===== src/rtl/pc_gen_mc.sv =====
// -----------------------------------------------------------------------------
// pc_gen_mc -- fetch-PC generator with a valid/ready handshake toward fetch.
//
// After reset it waits BOOT_DELAY cycles, then presents one fetch address per
// cycle. pc_o advances by INST_BYTES on each accepted fetch (pc_valid_o &
// fetch_allow_in_i). A redirect replaces the next PC. Redirect channels are
// priority-encoded, and channel 0 has the highest priority. halt_i parks the
// generator with pc_valid_o low until halt_i drops or a redirect arrives.
//
// Optional feature macro: PC_MISALIGN_EN
//   When PC_MISALIGN_EN is defined, a redirect target with nonzero low
//   log2(INST_BYTES) bits is loaded with those bits cleared, and misalign_o
//   pulses for one cycle. When it is undefined, the target is loaded
//   unmodified and misalign_o is tied to 0.
//
// Ports
//   clk_i            in   clock
//   rst              in   synchronous, active-high reset
//   redir_valid_i    in   [NUM_REDIR]  per-channel redirect request
//   redir_pc_i       in   [NUM_REDIR*PC_WIDTH]  channel k at [k*PC_WIDTH +: PC_WIDTH]
//   halt_i           in   level, requests fetch stop (WFI)
//   fetch_allow_in_i in   fetch stage ready
//   pc_valid_o       out  pc_o holds a valid fetch address
//   pc_o             out  [PC_WIDTH] current fetch PC
//   redir_sel_o      out  [NUM_REDIR] one-hot of the winning redirect (combinational)
//   flush_o          out  registered 1-cycle pulse after a redirect is applied
//   misalign_o       out  registered 1-cycle pulse after a misaligned redirect
// -----------------------------------------------------------------------------
module pc_gen_mc #(
    parameter int unsigned           PC_WIDTH   = 32,
    parameter logic [PC_WIDTH-1:0]   RESET_PC   = PC_WIDTH'(32'h8000_0000),
    parameter int unsigned           NUM_REDIR  = 3,
    parameter int unsigned           INST_BYTES = 4,
    parameter int unsigned           BOOT_DELAY = 2
) (
    input  logic                          clk_i,
    input  logic                          rst,
    input  logic [NUM_REDIR-1:0]          redir_valid_i,
    input  logic [NUM_REDIR*PC_WIDTH-1:0] redir_pc_i,
    input  logic                          halt_i,
    input  logic                          fetch_allow_in_i,
    output logic                          pc_valid_o,
    output logic [PC_WIDTH-1:0]           pc_o,
    output logic [NUM_REDIR-1:0]          redir_sel_o,
    output logic                          flush_o,
    output logic                          misalign_o
);

    localparam int unsigned CNT_W = (BOOT_DELAY > 0) ? $clog2(BOOT_DELAY + 1) : 1;
    localparam logic [PC_WIDTH-1:0] INC        = PC_WIDTH'(INST_BYTES);
    localparam logic [PC_WIDTH-1:0] ALIGN_MASK = PC_WIDTH'(INST_BYTES - 1);

    typedef enum logic [1:0] {
        ST_BOOT = 2'd0,
        ST_RUN  = 2'd1,
        ST_HALT = 2'd2
    } state_t;

    state_t              state;
    logic [CNT_W-1:0]    boot_cnt;
    logic [PC_WIDTH-1:0] pc_q;
    logic                valid_q;
    logic                flush_q;

    logic                redir_any;
    logic [PC_WIDTH-1:0] redir_target;
    logic [PC_WIDTH-1:0] load_pc;

    // Priority encoder. The scan runs from the highest index down, so the last
    // hit, which is the lowest asserted index, wins.
    // NOTE: every always_comb output gets a default before any conditional
    // assignment; otherwise paths that skip the assignment infer a latch.
    always_comb begin
        redir_sel_o  = '0;
        redir_target = '0;
        for (int k = int'(NUM_REDIR) - 1; k >= 0; k--) begin
            if (redir_valid_i[k]) begin
                redir_sel_o    = '0;
                redir_sel_o[k] = 1'b1;
                redir_target   = redir_pc_i[k*PC_WIDTH +: PC_WIDTH];
            end
        end
    end

    assign redir_any = |redir_valid_i;

`ifdef PC_MISALIGN_EN
    logic target_misaligned;
    logic misalign_q;

    assign target_misaligned = |(redir_target & ALIGN_MASK);
    assign load_pc           = redir_target & ~ALIGN_MASK;

    always_ff @(posedge clk_i) begin
        if (rst) misalign_q <= 1'b0;
        else     misalign_q <= redir_any & target_misaligned;
    end

    assign misalign_o = misalign_q;
`else
    assign load_pc    = redir_target;
    assign misalign_o = 1'b0;
`endif

    // NOTE: sequential state uses non-blocking assignments only, so that every
    // right-hand side reads the value from before the clock edge.
    always_ff @(posedge clk_i) begin
        if (rst) begin
            state    <= ST_BOOT;
            boot_cnt <= CNT_W'(BOOT_DELAY);
            pc_q     <= RESET_PC;
            valid_q  <= (BOOT_DELAY == 0);
            flush_q  <= 1'b0;
        end else begin
            flush_q <= redir_any;

            // A redirect overrides both the increment and any stall. An
            // accepted fetch advances the PC even when halt_i is also
            // being requested.
            if (redir_any) begin
                pc_q <= load_pc;
            end else if (valid_q && fetch_allow_in_i) begin
                pc_q <= pc_q + INC;
            end

            case (state)
                ST_BOOT: begin
                    // Leave BOOT on the edge where the count reaches zero, so
                    // that pc_valid_o stays low for exactly BOOT_DELAY cycles.
                    if (boot_cnt <= CNT_W'(1)) begin
                        state    <= ST_RUN;
                        valid_q  <= 1'b1;
                        boot_cnt <= '0;
                    end else begin
                        boot_cnt <= boot_cnt - CNT_W'(1);
                    end
                end
                ST_RUN: begin
                    if (halt_i && !redir_any) begin
                        state   <= ST_HALT;
                        valid_q <= 1'b0;
                    end
                end
                ST_HALT: begin
                    // A redirect wakes the generator even if halt_i is still high.
                    if (redir_any || !halt_i) begin
                        state   <= ST_RUN;
                        valid_q <= 1'b1;
                    end
                end
                default: begin
                    state   <= ST_RUN;
                    valid_q <= 1'b1;
                end
            endcase
        end
    end

    assign pc_o       = pc_q;
    assign pc_valid_o = valid_q;
    assign flush_o    = flush_q;

endmodule


===== config.mk =====
export PLATFORM = ihp-sg13g2
export DESIGN_NAME = pc_gen_mc
export DESIGN_NICKNAME = d
export VERILOG_FILES = /design/src/rtl/pc_gen_mc.sv
export SDC_FILE = /design/constraint.sdc
export NUM_CORES = 1
export LEC_CHECK = 0
export ABC_CLOCK_PERIOD_IN_PS = 2500
export CAP_MARGIN = 10
export CORE_ASPECT_RATIO = 0.7
export CORE_MARGIN = 30
export CORE_UTILIZATION = 55
export CTS_BUF_LIST = sg13g2_buf_4 sg13g2_buf_8
export DETAILED_ROUTE_END_ITERATION = 10
export DONT_BUFFER_PORTS = 1
export GPL_TIMING_DRIVEN = 0
export PLACE_DENSITY = 0.72
export SLEW_MARGIN = 15
export SYNTH_ARGS = -nofsm -noshare
export SYNTH_HDL_FRONTEND = slang
export SYNTH_SLANG_ARGS = --single-unit

===== constraint.sdc =====
create_clock -name clk_i -period 2.5 [get_ports clk_i]
set_input_delay 0.625 -clock clk_i [delete_from_list [all_inputs] [get_ports clk_i]]
set_output_delay 0.625 -clock clk_i [all_outputs]
set_load 0.005 [all_outputs]

===== ihp-sg13g2_excerpts/config.mk =====
# From ihp-sg13g2/config.mk (excerpt)
# The design's config.mk overrides what is set with ?=.
export DONT_USE_CELLS += \
sg13g2_lgcp_1 \
sg13g2_sighold \
sg13g2_slgcp_1 \
sg13g2_dfrbp_2
export IO_PLACER_V ?= Metal2
export IO_PLACER_H ?= Metal3
export MIN_ROUTING_LAYER    ?= Metal2
export MAX_ROUTING_LAYER    ?= Metal5

===== ihp-sg13g2_excerpts/tech.lef =====
# From ihp-sg13g2/lef/sg13g2_tech.lef (excerpt)
LAYER Metal1
  TYPE ROUTING ;
  DIRECTION HORIZONTAL ;
  PITCH 0.42 ;
  WIDTH 0.16 ;
END Metal1
LAYER Metal2
  TYPE ROUTING ;
  DIRECTION VERTICAL ;
  PITCH 0.48 ;
  WIDTH 0.20 ;
END Metal2
LAYER Metal3
  TYPE ROUTING ;
  DIRECTION HORIZONTAL ;
  PITCH 0.42 ;
  WIDTH 0.20 ;
END Metal3
LAYER Metal4
  TYPE ROUTING ;
  DIRECTION VERTICAL ;
  PITCH 0.48 ;
  WIDTH 0.20 ;
END Metal4
LAYER Metal5
  TYPE ROUTING ;
  DIRECTION HORIZONTAL ;
  PITCH 0.42 ;
  WIDTH 0.20 ;
END Metal5
# From ihp-sg13g2/lef/sg13g2_stdcell.lef (excerpt)
SITE CoreSite
  CLASS CORE ;
  SIZE 0.48 BY 3.78 ;
END CoreSite

===== ihp-sg13g2_excerpts/setRC.tcl =====
# From ihp-sg13g2/setRC.tcl (excerpt)
# kohm/um and pF/um, for estimates until the routed wires are extracted.
set_layer_rc -layer Metal2 -resistance 2.53519E-03 -capacitance 1.69121E-04
set_layer_rc -layer Metal3 -resistance 1.54329E-03 -capacitance 1.82832E-04
set_layer_rc -layer Metal4 -resistance 6.31424E-04 -capacitance 1.66454E-04
set_layer_rc -layer Metal5 -resistance 6.84051E-04 -capacitance 8.57431E-05
set_wire_rc -signal -resistance 2.07259E-03 -capacitance 1.73072E-04
set_wire_rc -clock -resistance 2.48603E-03 -capacitance 1.44812E-04

===== ihp-sg13g2_excerpts/cells.lib =====
/* Parts of the Liberty data used for synthesis and timing (excerpt, values as in the source).
   Cells: for some kinds of gate, the type with the most instances after synthesis (run 1). It also
   covers part of the worst setup path after layout (run 1). Some of that path's arcs have their
   delay table, in full. Further tables are examples, with their first few index points only.
   Everything else is left out. */
/* ihp-sg13g2/lib/sg13g2_stdcell_typ_1p20V_25C.lib */
library (sg13g2_stdcell_typ_1p20V_25C) {
  delay_model : table_lookup;
  capacitive_load_unit (1,pf);
  leakage_power_unit : "1pW";
  time_unit : "1ns";
  voltage_unit : "1V";
  nom_temperature : 25;
  nom_voltage : 1.2;
  operating_conditions (sg13g2_stdcell_typ_1p20V_25C) {
    process : 1;
    temperature : 25;
    voltage : 1.2;
  }
  lu_table_template (TIMING_DELAY_7x7ds1) {
    variable_1 : input_net_transition;
    variable_2 : total_output_net_capacitance;
  }
  power_lut_template (passive_POWER_7x1ds1) {
    variable_1 : input_transition_time;
  }
  cell (sg13g2_a21oi_1) {
    area : 9.072;
    cell_leakage_power : 114.477;
    pin (Y) {
      direction : "output";
      function : "!((A1*A2)+B1)";
    }
    pin (A1) {
      direction : "input";
      capacitance : 0.00301392;
    }
    pin (A2) {
      direction : "input";
      capacitance : 0.00304949;
    }
    pin (B1) {
      direction : "input";
      capacitance : 0.00287829;
    }
  }
  cell (sg13g2_buf_1) {
    area : 7.2576;
    cell_leakage_power : 110.317;
    pin (X) {
      direction : "output";
      function : "A";
      timing () {
        related_pin : "A";
        timing_sense : positive_unate;
        timing_type : combinational;
        cell_rise (TIMING_DELAY_7x7ds1) {
          index_1 ("0.0186, 0.0966, 0.174, 0.3294, 0.6408, 1.263, 2.5074");
          index_2 ("0.001, 0.0234, 0.039, 0.0648, 0.108, 0.18, 0.3");
          values ( \
            "0.0497009, 0.115315, 0.158891, 0.230819, 0.350969, 0.551218, 0.884669", \
            "0.0829743, 0.149228, 0.192875, 0.26469, 0.385024, 0.585176, 0.91895", \
            "0.103788, 0.170779, 0.214343, 0.286279, 0.406452, 0.606907, 0.940268", \
            "0.132908, 0.202704, 0.246186, 0.317797, 0.437829, 0.63809, 0.971759", \
            "0.172056, 0.249008, 0.292117, 0.363637, 0.483223, 0.683356, 1.01661", \
            "0.224761, 0.315172, 0.358203, 0.429152, 0.5489, 0.747993, 1.08054", \
            "0.295565, 0.406667, 0.45348, 0.525325, 0.64542, 0.845755, 1.1786" \
          );
        }
      }
    }
    pin (A) {
      direction : "input";
      capacitance : 0.00226339;
    }
  }
  cell (sg13g2_dfrbpq_1) {
    area : 48.9888;
    cell_leakage_power : 510.516;
    pin (Q) {
      direction : "output";
      function : "IQ";
    }
    pin (CLK) {
      direction : "input";
      capacitance : 0.00276968;
      internal_power () {
        rise_power (passive_POWER_7x1ds1) {
          index_1 ("0.0186, 0.0966");
          values ( \
            "0.0110468, 0.0106605" \
          );
        }
      }
    }
    pin (D) {
      direction : "input";
      capacitance : 0.00141962;
    }
    pin (RESET_B) {
      direction : "input";
      capacitance : 0.00508666;
    }
    ff (IQ,IQN) {
      clear : "RESET_B'";
      clocked_on : "CLK";
      next_state : "D";
    }
  }
  cell (sg13g2_nand2_1) {
    area : 7.2576;
    cell_leakage_power : 81.2456;
    pin (Y) {
      direction : "output";
      function : "!(A*B)";
    }
    pin (A) {
      direction : "input";
      capacitance : 0.00288593;
    }
    pin (B) {
      direction : "input";
      capacitance : 0.00297812;
    }
  }
  cell (sg13g2_nor3_1) {
    area : 9.072;
    pin (Y) {
      direction : "output";
      function : "!(A+B+C)";
      timing () {
        related_pin : "A";
        timing_sense : negative_unate;
        timing_type : combinational;
        cell_fall (TIMING_DELAY_7x7ds1) {
          index_1 ("0.0186, 0.0966, 0.174, 0.3294, 0.6408, 1.263, 2.5074");
          index_2 ("0.001, 0.0234, 0.039, 0.0648, 0.108, 0.18, 0.3");
          values ( \
            "0.0278029, 0.0786997, 0.112268, 0.167292, 0.258999, 0.411497, 0.665395", \
            "0.0590057, 0.125673, 0.161481, 0.217407, 0.309087, 0.461483, 0.715203", \
            "0.0774816, 0.161785, 0.203353, 0.263944, 0.358093, 0.510699, 0.764345", \
            "0.102843, 0.216692, 0.26917, 0.342482, 0.448096, 0.60715, 0.861856", \
            "0.136892, 0.296937, 0.368279, 0.46441, 0.595926, 0.780998, 1.05418", \
            "0.17963, 0.408639, 0.510187, 0.642554, 0.821055, 1.05737, 1.38524", \
            "0.229591, 0.550907, 0.699447, 0.892119, 1.14014, 1.46802, 1.89721" \
          );
        }
      }
    }
    pin (A) {
      direction : "input";
      capacitance : 0.00301098;
    }
    pin (B) {
      direction : "input";
      capacitance : 0.00302226;
    }
    pin (C) {
      direction : "input";
      capacitance : 0.00289876;
    }
  }
  cell (sg13g2_o21ai_1) {
    area : 9.072;
    cell_leakage_power : 126.64;
    pin (Y) {
      direction : "output";
      function : "!((A1+A2)*B1)";
    }
    pin (A1) {
      direction : "input";
      capacitance : 0.00337155;
    }
    pin (A2) {
      direction : "input";
      capacitance : 0.0033406;
    }
    pin (B1) {
      direction : "input";
      capacitance : 0.00320963;
    }
  }
}

### The excerpt's cells in the synthesized netlist (run 1)

Instances and area:

| library cell | count | area (sq um) |
|---|---|---|
| o21ai_1 | 62 | 562.5 |
| dfrbpq_1 | 37 | 1812.6 |
| nand2_1 | 37 | 268.5 |
| buf_1 | 31 | 225.0 |
| a21oi_1 | 30 | 272.2 |
| nor3_1 | 26 | 235.9 |
| other types (25) | 179 | 1811.5 |
| total | 402 | 5188.1 |

### Cell delays on the worst setup path of the routed design (run 1)

With extracted wires. A load is pins plus wire; the timer also models wire resistance, so a delay can differ from the table's value at that load.

| start of the path | value |
|---|---|
| kind | input to output |
| arrival at the input port | 0.6250 ns |

Arc by arc:

| library cell | arc | transitions | wire delay to the input (ns) | input slew (ns) | fanout | load capacitance (pF) | cell delay (ns) | arrival at the output (ns) |
|---|---|---|---|---|---|---|---|---|
| buf_1 | A->X | rise->rise | 0.0001 | 0.0003 | 3 | 0.0145 | 0.0813 | 0.7065 |
| buf_1 | A->X | rise->rise | 0.0001 | 0.0666 | 8 | 0.0399 | 0.1819 | 0.8886 |
| buf_1 | A->X | rise->rise | 0.0007 | 0.1678 | 3 | 0.0211 | 0.1620 | 1.0512 |
| buf_1 | A->X | rise->rise | 0.0002 | 0.0947 | 8 | 0.0546 | 0.2346 | 1.2860 |
| buf_1 | A->X | rise->rise | 0.0011 | 0.2266 | 3 | 0.0181 | 0.1655 | 1.4527 |
| buf_1 | A->X | rise->rise | 0.0000 | 0.0845 | 8 | 0.0524 | 0.2244 | 1.6771 |
| nor3_1 | A->Y | rise->fall | 0.0010 | 0.2178 | 1 | 0.0095 | 0.1196 | 1.7977 |

| at the end point | value |
|---|---|
| data arrival time | 1.7979 ns |
| required time | 1.8750 ns |
| path slack | 0.0771 ns |

==> results of run 1 <==
flip-flops by register name, indices dropped and copies added, names as in the netlist:
signal    cells
boot_cnt      2
flush_o       1
pc_o         32
state         2
through the flow:
stage               hold slack, ps  total power [mW]
detailed placement             312              1.07
finish                         326              1.35
global route                   342              1.39
global placement               298              1.05
floorplan                      278             0.996
CTS                            324              1.35
power groups by stage:
stage | clock, mW | combinational (mW) | sequential (mW)
global placement | 0 | 0.162 | 0.886
finish | 0.284 | 0.188 | 0.876
CTS | 0.287 | 0.181 | 0.878
global route | 0.307 | 0.205 | 0.881
floorplan | 0 | 0.125 | 0.872
detailed placement | 0 | 0.180 | 0.887
how the worst max path moves through the flow:
stage / endpoint / slack [ps] / cells past startpoint
after global routing: redir_sel_o[2] / 50 / 7
after floorplan: redir_sel_o[2] / 700 / 4
final: redir_sel_o[2] / 80 / 7
after CTS: redir_sel_o[2] / 150 / 7
after detailed placement: redir_sel_o[2] / 150 / 7
after global placement: redir_sel_o[2] / 410 / 4
area by class of cell:
class	instances	area share
Multi-Input combinational cell	304	0.508
Buffer	36	0.0490
Timing Repair Buffer	30	0.0374
Tie cell	38	0.0474
Inverter	23	0.0215
Sequential cell	37	0.312
Clock inverter	3	0.00281
Clock buffer	9	0.0225
routing by layer:
metal   part of all wire  wire (um)
Metal5            0.0059        111
Metal4             0.072       1360
Metal3              0.51       9610
Metal2              0.41       7860
synth_stat cells:
| master | instances | area share |
|---|---|---|
| dfrbpq_1 | 37 | 0.35 |
| nor2_1 | 21 | 0.029 |
| nand3_1 | 21 | 0.037 |
| or2_1 | 2 | 0.0035 |
| a21o_1 | 4 | 0.0098 |
| a221oi_1 | 17 | 0.048 |
| tielo | 1 | 0.0014 |
| xor2_1 | 1 | 0.0028 |
| nor4_1 | 3 | 0.0063 |
| buf_2 | 4 | 0.0070 |
| and4_1 | 3 | 0.0084 |
| inv_1 | 23 | 0.024 |
| nand2b_1 | 4 | 0.0070 |
| nand3b_1 | 1 | 0.0024 |
| nor2b_1 | 5 | 0.0087 |
| mux2_1 | 1 | 0.0035 |
| or4_1 | 6 | 0.017 |
| and3_1 | 4 | 0.0098 |
| tiehi | 1 | 0.0014 |
| buf_1 | 31 | 0.043 |
| nor4_2 | 1 | 0.0042 |
| o21ai_1 | 62 | 0.11 |
| a22oi_1 | 29 | 0.061 |
| or3_1 | 2 | 0.0049 |
| a21oi_1 | 30 | 0.052 |
| and2_1 | 8 | 0.014 |
| nor3_1 | 26 | 0.045 |
| buf_8 | 1 | 0.0045 |
| nand2_1 | 37 | 0.052 |
| nand4_1 | 15 | 0.031 |
| xnor2_1 | 1 | 0.0028 |
cells by family after synthesis:
logic type	share of synthesized area
AO/OA/AOI/OAI	0.279
XOR/XNOR	0.00560
buffers and inverters	0.0790
flip-flops	0.349
multiplexers	0.00350
other	0.00280
AND/OR/NAND/NOR	0.281
tightest hold or removal path, cell delays in order, from the launching register on:
cell      delay (ps)
dfrbpq_1         180
nand2_1           40
a21oi_1           70
==> flow_metrics.py, run 1 <==
metrics = {
    "cells_and_area": {
        "postLayoutCellArea_um2": 5820,
        "regArea_um2": 1810,
        "fill_cells": 529,
        "final_common_cell": "o21ai_1",
        "final-instance-count-excl-fill": 480,
        "finish.utilization": 0.633,
        "layout_common_cells": "o21ai_1, buf_1, nand2_1, dfrbpq_1, tiehi",
        "multi_input_area_um2": 2950,
        "syn2layout_area_growth_pct": 12.1,
        "layout-drive-gt1-share": 0.0313,
        "nNetsFinal": 582,
        "antennaDiodeCount": 0,
    },
    "setup_path": {
        "worst_setup_path_start_kind": "input port",
        "reg2reg_depth": 7,
        "crit_type": "in -> out",
        "worstPathArrival_ps": 1800,
        "crit_chain": "buf_1 > buf_1 > buf_1 > buf_1 > buf_1 > buf_1 > nor3_1",
        "crit_top_cell": "buf_1",
        "critPathMaxStageDelay_ps": 230,
        "critical_path_buf_inv_count": 6,
        "reg2reg_to": "pc_o[24]$_SDFFE_PP0P_",
        "startpoint": "redir_valid_i[0]",
        "r2r_setup_slack_ps": 590,
        "worstSetupEndpointType": "output port",
        "crit_family": "buffers and inverters",
        "r2r_start": "pc_o[2]$_SDFFE_PP0P_",
        "required_ps": 1880,
        "crit_fanout": 8,
        "slowest_stage": "buf_1",
    },
    "global_routing": {
        "grt_pass1_vias": 3360,
        "grt_use_metal2": 0.215,
        "grtUsageTotal": 0.0994,
        "antenna_found_initial": 0,
        "grt.busiest_layer": "Metal2",
        "overflow": 0,
        "metal4_usage": 0.00272,
        "grt_max_degree": 10,
        "grtUsagemetal3": 0.183,
        "grt_pass1_wl_mm": 26.6,
    },
    "synth": {
        "yosysSeqAreaShare": 0.349,
        "synth.distinct_cells": 31,
        "syn_avg_cell_area_um2": 12.9,
        "synth_seq_cells": 37,
        "yosysWarningCount": 1,
        "syn_inst": 402,
        "synth_area_um2": 5190,
    },
    "power": {
        "p_comb_frac": 0.140,
        "swShare": 0.227,
        "p_int_mw": 1.04,
        "leakagePower_nw": 224,
        "p_sw_mw": 0.306,
        "p_clk_frac": 0.210,
        "ir_drop_v": 0.00693,
        "power_density_nw_per_um2": 232,
        "p_seq_frac": 0.650,
    },
    "timing": {
        "worst_slack_ps": 77.1,
        "setup_violations": 0,
        "drv_slew": 0,
        "tns_ps": 0,
        "clock.fmax_ghz": 0.413,
        "drv_fanout": 0,
        "tightest_slew_ps": 451,
        "hold_viol": 0,
        "period_needed_ps": 2420,
        "rsz0062_at_grt": "no",
        "finClkSkew_ps": 12.9,
        "fin_crit_sh": 0.969,
        "relSlewSlack": 0.820,
    },
    "die": {
        "rows": 21,
        "dieArea_um2": 24900,
        "pin_count": 141,
        "die_h_um": 141,
        "core_um2": 9180,
        "tapCellCount": 0,
        "initial_utilization": 0.565,
        "die_w_um": 176,
    },
    "place": {
        "gp_congestion": 0.628,
        "port_buffers": 0,
        "post-dp-hpwl_mm": 16.1,
        "placed_area_um2": 5670,
        "pre_cts_slack_ps": 154,
        "placed_cells": 468,
    },
    "outcome": {
        "outcome": "completed",
    },
    "worst_hold_path": {
        "hold_path_class": "reg -> reg",
        "worstHoldStart": "boot_cnt[1]$_SDFFE_PP1P_",
        "min_to": "boot_cnt[0]$_SDFFE_PP0P_",
        "min_path_cells": 2,
    },
    "routing": {
        "firstDrtPassIters": 5,
        "postRouteAntennaNets": 0,
        "post-route-drc-count": 0,
        "vias_per_cell": 7.31,
        "dr.first_iter.drc_count": 316,
        "post_drt_wl_per_cell_um": 39.5,
        "routed-via-count": 3510,
        "drt-total-wl_mm": 18.9,
    },
    "clock_tree": {
        "htreeDepth": 3,
        "clockBufferDepth": 2,
        "root_buffer": "buf_4",
        "cts_setup_buffers": 0,
        "holdBufCountCts": 0,
        "cts_tree": "done",
        "ctsResizeCount": 0,
        "cts_buffers": 9,
        "clock_latency_ps": 240,
        "path_clk_slew_ps": 40,
        "clock-sinks": 37,
    },
    "job": {
        "maxCapViolCount": 0,
    },
}
No activity file was read; power rests on OpenSTA's default activity.
==> inputs of run 2 (changes only) <==
--- a/config.mk
+++ b/config.mk
@@ -5,16 +5,17 @@
 export SDC_FILE = /design/constraint.sdc
 export NUM_CORES = 1
 export LEC_CHECK = 0
-export ABC_CLOCK_PERIOD_IN_PS = 2500
 export CAP_MARGIN = 10
+export CELL_PAD_IN_SITES_DETAIL_PLACEMENT = 0
+export CELL_PAD_IN_SITES_GLOBAL_PLACEMENT = 2
 export CORE_ASPECT_RATIO = 0.7
 export CORE_MARGIN = 30
-export CORE_UTILIZATION = 55
+export CORE_UTILIZATION = 40
 export CTS_BUF_LIST = sg13g2_buf_4 sg13g2_buf_8
 export DETAILED_ROUTE_END_ITERATION = 10
 export DONT_BUFFER_PORTS = 1
 export GPL_TIMING_DRIVEN = 0
-export PLACE_DENSITY = 0.72
+export PLACE_DENSITY_LB_ADDON = 0.1
 export SLEW_MARGIN = 15
 export SYNTH_ARGS = -nofsm -noshare
 export SYNTH_HDL_FRONTEND = slang
==> run 2 against run 1 <==
Against the previous run:
- cell count is the same
- clock skew shrank 5.3 ps
- core utilization shrank 18 points
- worst hold slack lost 26 ps
- largest cell class unchanged
- highest routed layer unchanged
==> flow_metrics.py, run 2 (synthesized netlist as in run 1, its figures left out) <==
metrics = {
    "timing": {
        "tns_ps": 0,
        "rsz0062_at_grt": "no",
        "tightest_slew_ps": 434,
        "drv_fanout": 0,
        "finClkSkew_ps": 7.62,
        "period_needed_ps": 2450,
        "relSlewSlack": 0.827,
        "drv_slew": 0,
        "hold_viol": 0,
        "fin_crit_sh": 0.979,
        "clock.fmax_ghz": 0.408,
        "setup_violations": 0,
        "whs_ps": 300,
    },
    "job": {
        "maxCapViolCount": 0,
    },
    "routing": {
        "wl_metal3_mm": 10.7,
        "post-route-drc-count": 0,
        "metal2_length_mm": 8.40,
        "post_drt_wl_per_cell_um": 41.7,
        "postRouteAntennaNets": 0,
        "routed-via-count": 3271,
        "firstDrtPassIters": 4,
        "dr.first_iter.drc_count": 224,
        "highest_layer": "Metal5",
        "vias_per_cell": 6.81,
        "drt-total-wl_mm": 20.0,
        "route.metal4.wl_um": 823,
    },
    "power": {
        "ir_drop_v": 0.00204,
        "power_density_nw_per_um2": 234,
        "leakagePower_nw": 444,
    },
    "die": {
        "tapCellCount": 0,
        "pin_count": 141,
        "die_h_um": 155,
        "rows": 25,
        "initial_utilization": 0.404,
        "dieArea_um2": 30500,
        "core_um2": 12800,
        "die_w_um": 196,
    },
    "setup_path": {
        "crit_fanout": 8,
        "worstPathArrival_ps": 1820,
        "r2r_setup_slack_ps": 620,
        "required_ps": 1880,
        "crit_type": "in -> out",
        "r2r_start": "pc_o[2]$_SDFFE_PP0P_",
        "crit_path_end": "redir_sel_o[2]",
        "reg2reg_to": "pc_o[24]$_SDFFE_PP0P_",
        "startpoint": "redir_valid_i[0]",
        "reg2reg_depth": 7,
        "worstSetupEndpointType": "output port",
        "worst_setup_path_start_kind": "input port",
    },
    "place": {
        "port_buffers": 0,
        "post-dp-hpwl_mm": 17.0,
        "gp_congestion": 0.614,
        "placed_cells": 468,
    },
    "clock_tree": {
        "cts_setup_buffers": 0,
        "cts_buffers": 9,
        "ctsResizeCount": 0,
        "root_buffer": "buf_4",
        "clockBufferDepth": 2,
        "holdBufCountCts": 0,
        "clock-sinks": 37,
        "cts_tree": "done",
        "clock_latency_ps": 240,
        "path_clk_slew_ps": 40,
        "htreeDepth": 3,
    },
    "worst_hold_path": {
        "worstHoldStart": "boot_cnt[1]$_SDFFE_PP1P_",
        "hold_path_class": "reg -> reg",
    },
    "global_routing": {
        "grtUsageTotal": 0.0869,
        "overflow": 0,
        "grt_max_degree": 10,
        "antenna_found_initial": 0,
        "grt_pass1_wl_mm": 28.0,
        "grt_pass1_vias": 3534,
    },
    "cells_and_area": {
        "final_common_cell": "o21ai_1",
        "syn2layout_area_growth_pct": 12.1,
        "antennaDiodeCount": 0,
        "layout_common_cells": "o21ai_1, buf_1, nand2_1, dfrbpq_1, tiehi",
        "nNetsFinal": 582,
        "layout-drive-gt1-share": 0.0313,
        "largest_reg_flops": 32,
        "final-instance-count-excl-fill": 480,
    },
    "outcome": {
        "outcome": "completed",
    },
}
[run 2: cell type report]
cell class / instances / area, um2
tie: 38 / 276
clock buffer: 9 / 131
sequential: 37 / 1810
inverter: 23 / 125
multi-input combinational: 304 / 2950
fill: 855 / 7020
buffer: 36 / 285
clock inverter: 3 / 16.3
timing repair buffer: 30 / 218
[run 2: worst max-delay path, stage by stage]
cell and delay [ps]:
buf_1 70, buf_1 180, buf_1 170, buf_1 240, buf_1 180, buf_1 230, nor3_1 130
[run 2: per-stage QoR]
step                area, um2  setup slack (ps)  total power [mW]  utilization
floorplan                5450               705             0.996            -
global placement         5450               340              1.06        0.425
detailed placement       5670              96.6              1.07        0.442
CTS                      5820              94.5              1.36        0.453
global route             5820              1.84              1.42        0.453
finish                   5820              51.3              1.36        0.453
[run 2: power by group]
part	internal [mW]	switching, mW
registers	0.843	0.0330
logic	0.0634	0.125
clock network	0.136	0.159
[run 2: how the worst min path moves through the flow]
| stage | cells past startpoint | end |
|---|---|---|
| detailed placement | 2 | boot_cnt[0]$_SDFFE_PP0P_ |
| CTS | 2 | boot_cnt[0]$_SDFFE_PP0P_ |
| finish | 2 | boot_cnt[0]$_SDFFE_PP0P_ |
| global placement | 2 | boot_cnt[0]$_SDFFE_PP0P_ |
| global route | 2 | boot_cnt[0]$_SDFFE_PP0P_ |
| floorplan | 2 | boot_cnt[0]$_SDFFE_PP0P_ |
[run 2: routing by layer]
metal / global-route usage / up-vias
Metal4: 0.00146 / 6
Metal1: - / 1622
Metal2: 0.177 / 1541
Metal5: 0.000795 / -
Metal3: 0.169 / 102
==> inputs of run 3 (changes only) <==
--- a/config.mk
+++ b/config.mk
@@ -10,11 +10,10 @@
 export CELL_PAD_IN_SITES_GLOBAL_PLACEMENT = 2
 export CORE_ASPECT_RATIO = 0.7
 export CORE_MARGIN = 30
-export CORE_UTILIZATION = 40
+export CORE_UTILIZATION = 30
 export CTS_BUF_LIST = sg13g2_buf_4 sg13g2_buf_8
 export DETAILED_ROUTE_END_ITERATION = 10
 export DONT_BUFFER_PORTS = 1
-export GPL_TIMING_DRIVEN = 0
 export PLACE_DENSITY_LB_ADDON = 0.1
 export SLEW_MARGIN = 15
 export SYNTH_ARGS = -nofsm -noshare
==> constraint.sdc (replaced) <==
create_clock -name clk_i -period 2.4 [get_ports clk_i]
set_input_delay 0.6 -clock clk_i [delete_from_list [all_inputs] [get_ports clk_i]]
set_output_delay 0.6 -clock clk_i [all_outputs]
set_load 0.005 [all_outputs]
==> run 3 against run 2 <==
Against the previous run:
- clock power up 59%
- critical path type is now reg -> reg
- critical path depth is 1 lower
- wire length shrank 13%
- combinational power decreased by 22%
- via count down 10%
- die area increased by 21%
- core utilization decreased by 13 points
- non-clock buffer count decreased by 40
- flip-flop and latch count stayed put
- global-route usage decreased by 2.5 points
- setup slack better by 530 ps
- power rose by 13%
==> flow_metrics.py, run 3 (synthesized netlist as in run 1, its figures left out) <==
metrics = {
    "outcome": {
        "outcome": "completed",
    },
    "timing": {
        "period_needed_ps": 1820,
        "finClkSkew_ps": 3.39,
        "drv_slew": 0,
        "rsz0062_at_grt": "no",
        "clock.fmax_ghz": 0.551,
        "whs_ps": 291,
        "tightest_slew_ps": 424,
        "relSlewSlack": 0.831,
        "hold_viol": 0,
        "tns_ps": 0,
        "drv_fanout": 0,
        "fin_crit_sh": 0.756,
        "setup_violations": 0,
    },
    "clock_tree": {
        "path_clk_slew_ps": 30,
        "holdBufCountCts": 0,
        "cts_setup_buffers": 0,
        "ctsResizeCount": 0,
        "clockBufferDepth": 2,
        "clock_latency_ps": 180,
        "clock-sinks": 37,
        "htreeDepth": 3,
        "cts_tree": "done",
        "root_buffer": "buf_8",
        "cts_buffers": 9,
    },
    "place": {
        "post-dp-hpwl_mm": 14.2,
        "port_buffers": 0,
        "gp_congestion": 0.617,
        "placed_area_um2": 5360,
    },
    "routing": {
        "firstDrtPassIters": 4,
        "routed-via-count": 2944,
        "post-route-drc-count": 0,
        "postRouteAntennaNets": 0,
        "drt-total-wl_mm": 17.4,
        "dr.first_iter.drc_count": 129,
        "vias_per_cell": 6.69,
        "post_drt_wl_per_cell_um": 39.5,
    },
    "power": {
        "swShare": 0.204,
        "p_int_mw": 1.22,
        "p_seq_frac": 0.597,
        "p_clk_frac": 0.307,
        "power_density_nw_per_um2": 274,
        "ir_drop_v": 0.00306,
        "leakagePower_nw": 731,
        "total_power_mw": 1.53,
        "p_comb_frac": 0.096,
        "p_sw_mw": 0.312,
    },
    "die": {
        "tapCellCount": 0,
        "die_h_um": 170,
        "initial_utilization": 0.303,
        "die_w_um": 217,
        "dieArea_um2": 36900,
        "pin_count": 141,
        "core_um2": 17200,
        "rows": 29,
    },
    "job": {
        "maxCapViolCount": 0,
    },
    "cells_and_area": {
        "layout_common_cells": "o21ai_1, nand2_1, dfrbpq_1, tiehi, a21oi_1",
        "antennaDiodeCount": 0,
        "finish.utilization": 0.326,
        "postLayoutCellArea_um2": 5580,
        "final_common_cell": "o21ai_1",
        "syn2layout_area_growth_pct": 7.62,
        "nNetsFinal": 542,
        "largest_reg_flops": 32,
        "layout-drive-gt1-share": 0.0250,
    },
    "global_routing": {
        "grt_pass1_vias": 3107,
        "antenna_found_initial": 0,
        "grt_pass1_wl_mm": 24.6,
        "grtUsageTotal": 0.0622,
        "grt_max_degree": 84,
        "overflow": 0,
    },
    "setup_path": {
        "required_ps": 2460,
        "crit_fanout": 7,
        "reg2reg_depth": 6,
        "worstPathArrival_ps": 1880,
        "worst_setup_path_start_kind": "register",
        "worstSetupEndpointType": "register",
        "crit_type": "reg -> reg",
    },
    "worst_hold_path": {
        "hold_path_class": "reg -> reg",
        "min_path_cells": 2,
    },
}
[run 3: cell types whose count changed in the layout (fill, tap and decap cells not counted), sizes merged]
cell	delta
buf	-40
[run 3: power by group through the flow]
stage	combinational, mW	clock (mW)	sequential [mW]
4_1_cts	0.148	0.482	0.918
3_3_place_gp	0.146	0	0.925
6_report	0.147	0.469	0.914
5_1_grt	0.170	0.511	0.921
2_1_floorplan	0.130	0	0.908
3_5_place_dp	0.147	0	0.925
[run 3: worst max-delay path: stages (launching register included)]
cell and delay (ps):
dfrbpq_1 270, nand3_1 310, nor4_2 430, buf_1 220, nand4_1 210, or4_1 210, nand3_1 40
[run 3: layout make-up]
cell class,instances,area (um2)
Fill cell,1180,11600
Inverter,23,125
Tie cell,38,276
Sequential cell,37,1810
Clock inverter,3,16.3
Multi-Input combinational cell,304,2950
Clock buffer,9,212
Timing Repair Buffer,26,191
[run 3: per-layer routing]
layer | vias to the layer above | global-route usage | routed length [um]
Metal5 | - | 0 | 0
Metal4 | 0 | 0 | 306
Metal3 | 32 | 0.117 | 8980
Metal1 | 1551 | - | -
Metal2 | 1361 | 0.133 | 8090
[run 3: metrics by stage]
stage               setup slack [ps]  cells
floorplan                        655    438
global placement                 504    428
detailed placement               519    428
CTS                              513    440
global route                     362    440
finish                           585    440
[run 3: worst paths after layout]
kind         slack (ps)                     start                        to
max reg2reg         580      pc_o[2]$_SDFFE_PP0P_     pc_o[26]$_SDFFE_PP0P_
min                 290  boot_cnt[1]$_SDFFE_PP1P_  boot_cnt[0]$_SDFFE_PP0P_
min reg2reg         290  boot_cnt[1]$_SDFFE_PP1P_  boot_cnt[0]$_SDFFE_PP0P_
max                 580      pc_o[2]$_SDFFE_PP0P_     pc_o[26]$_SDFFE_PP0P_
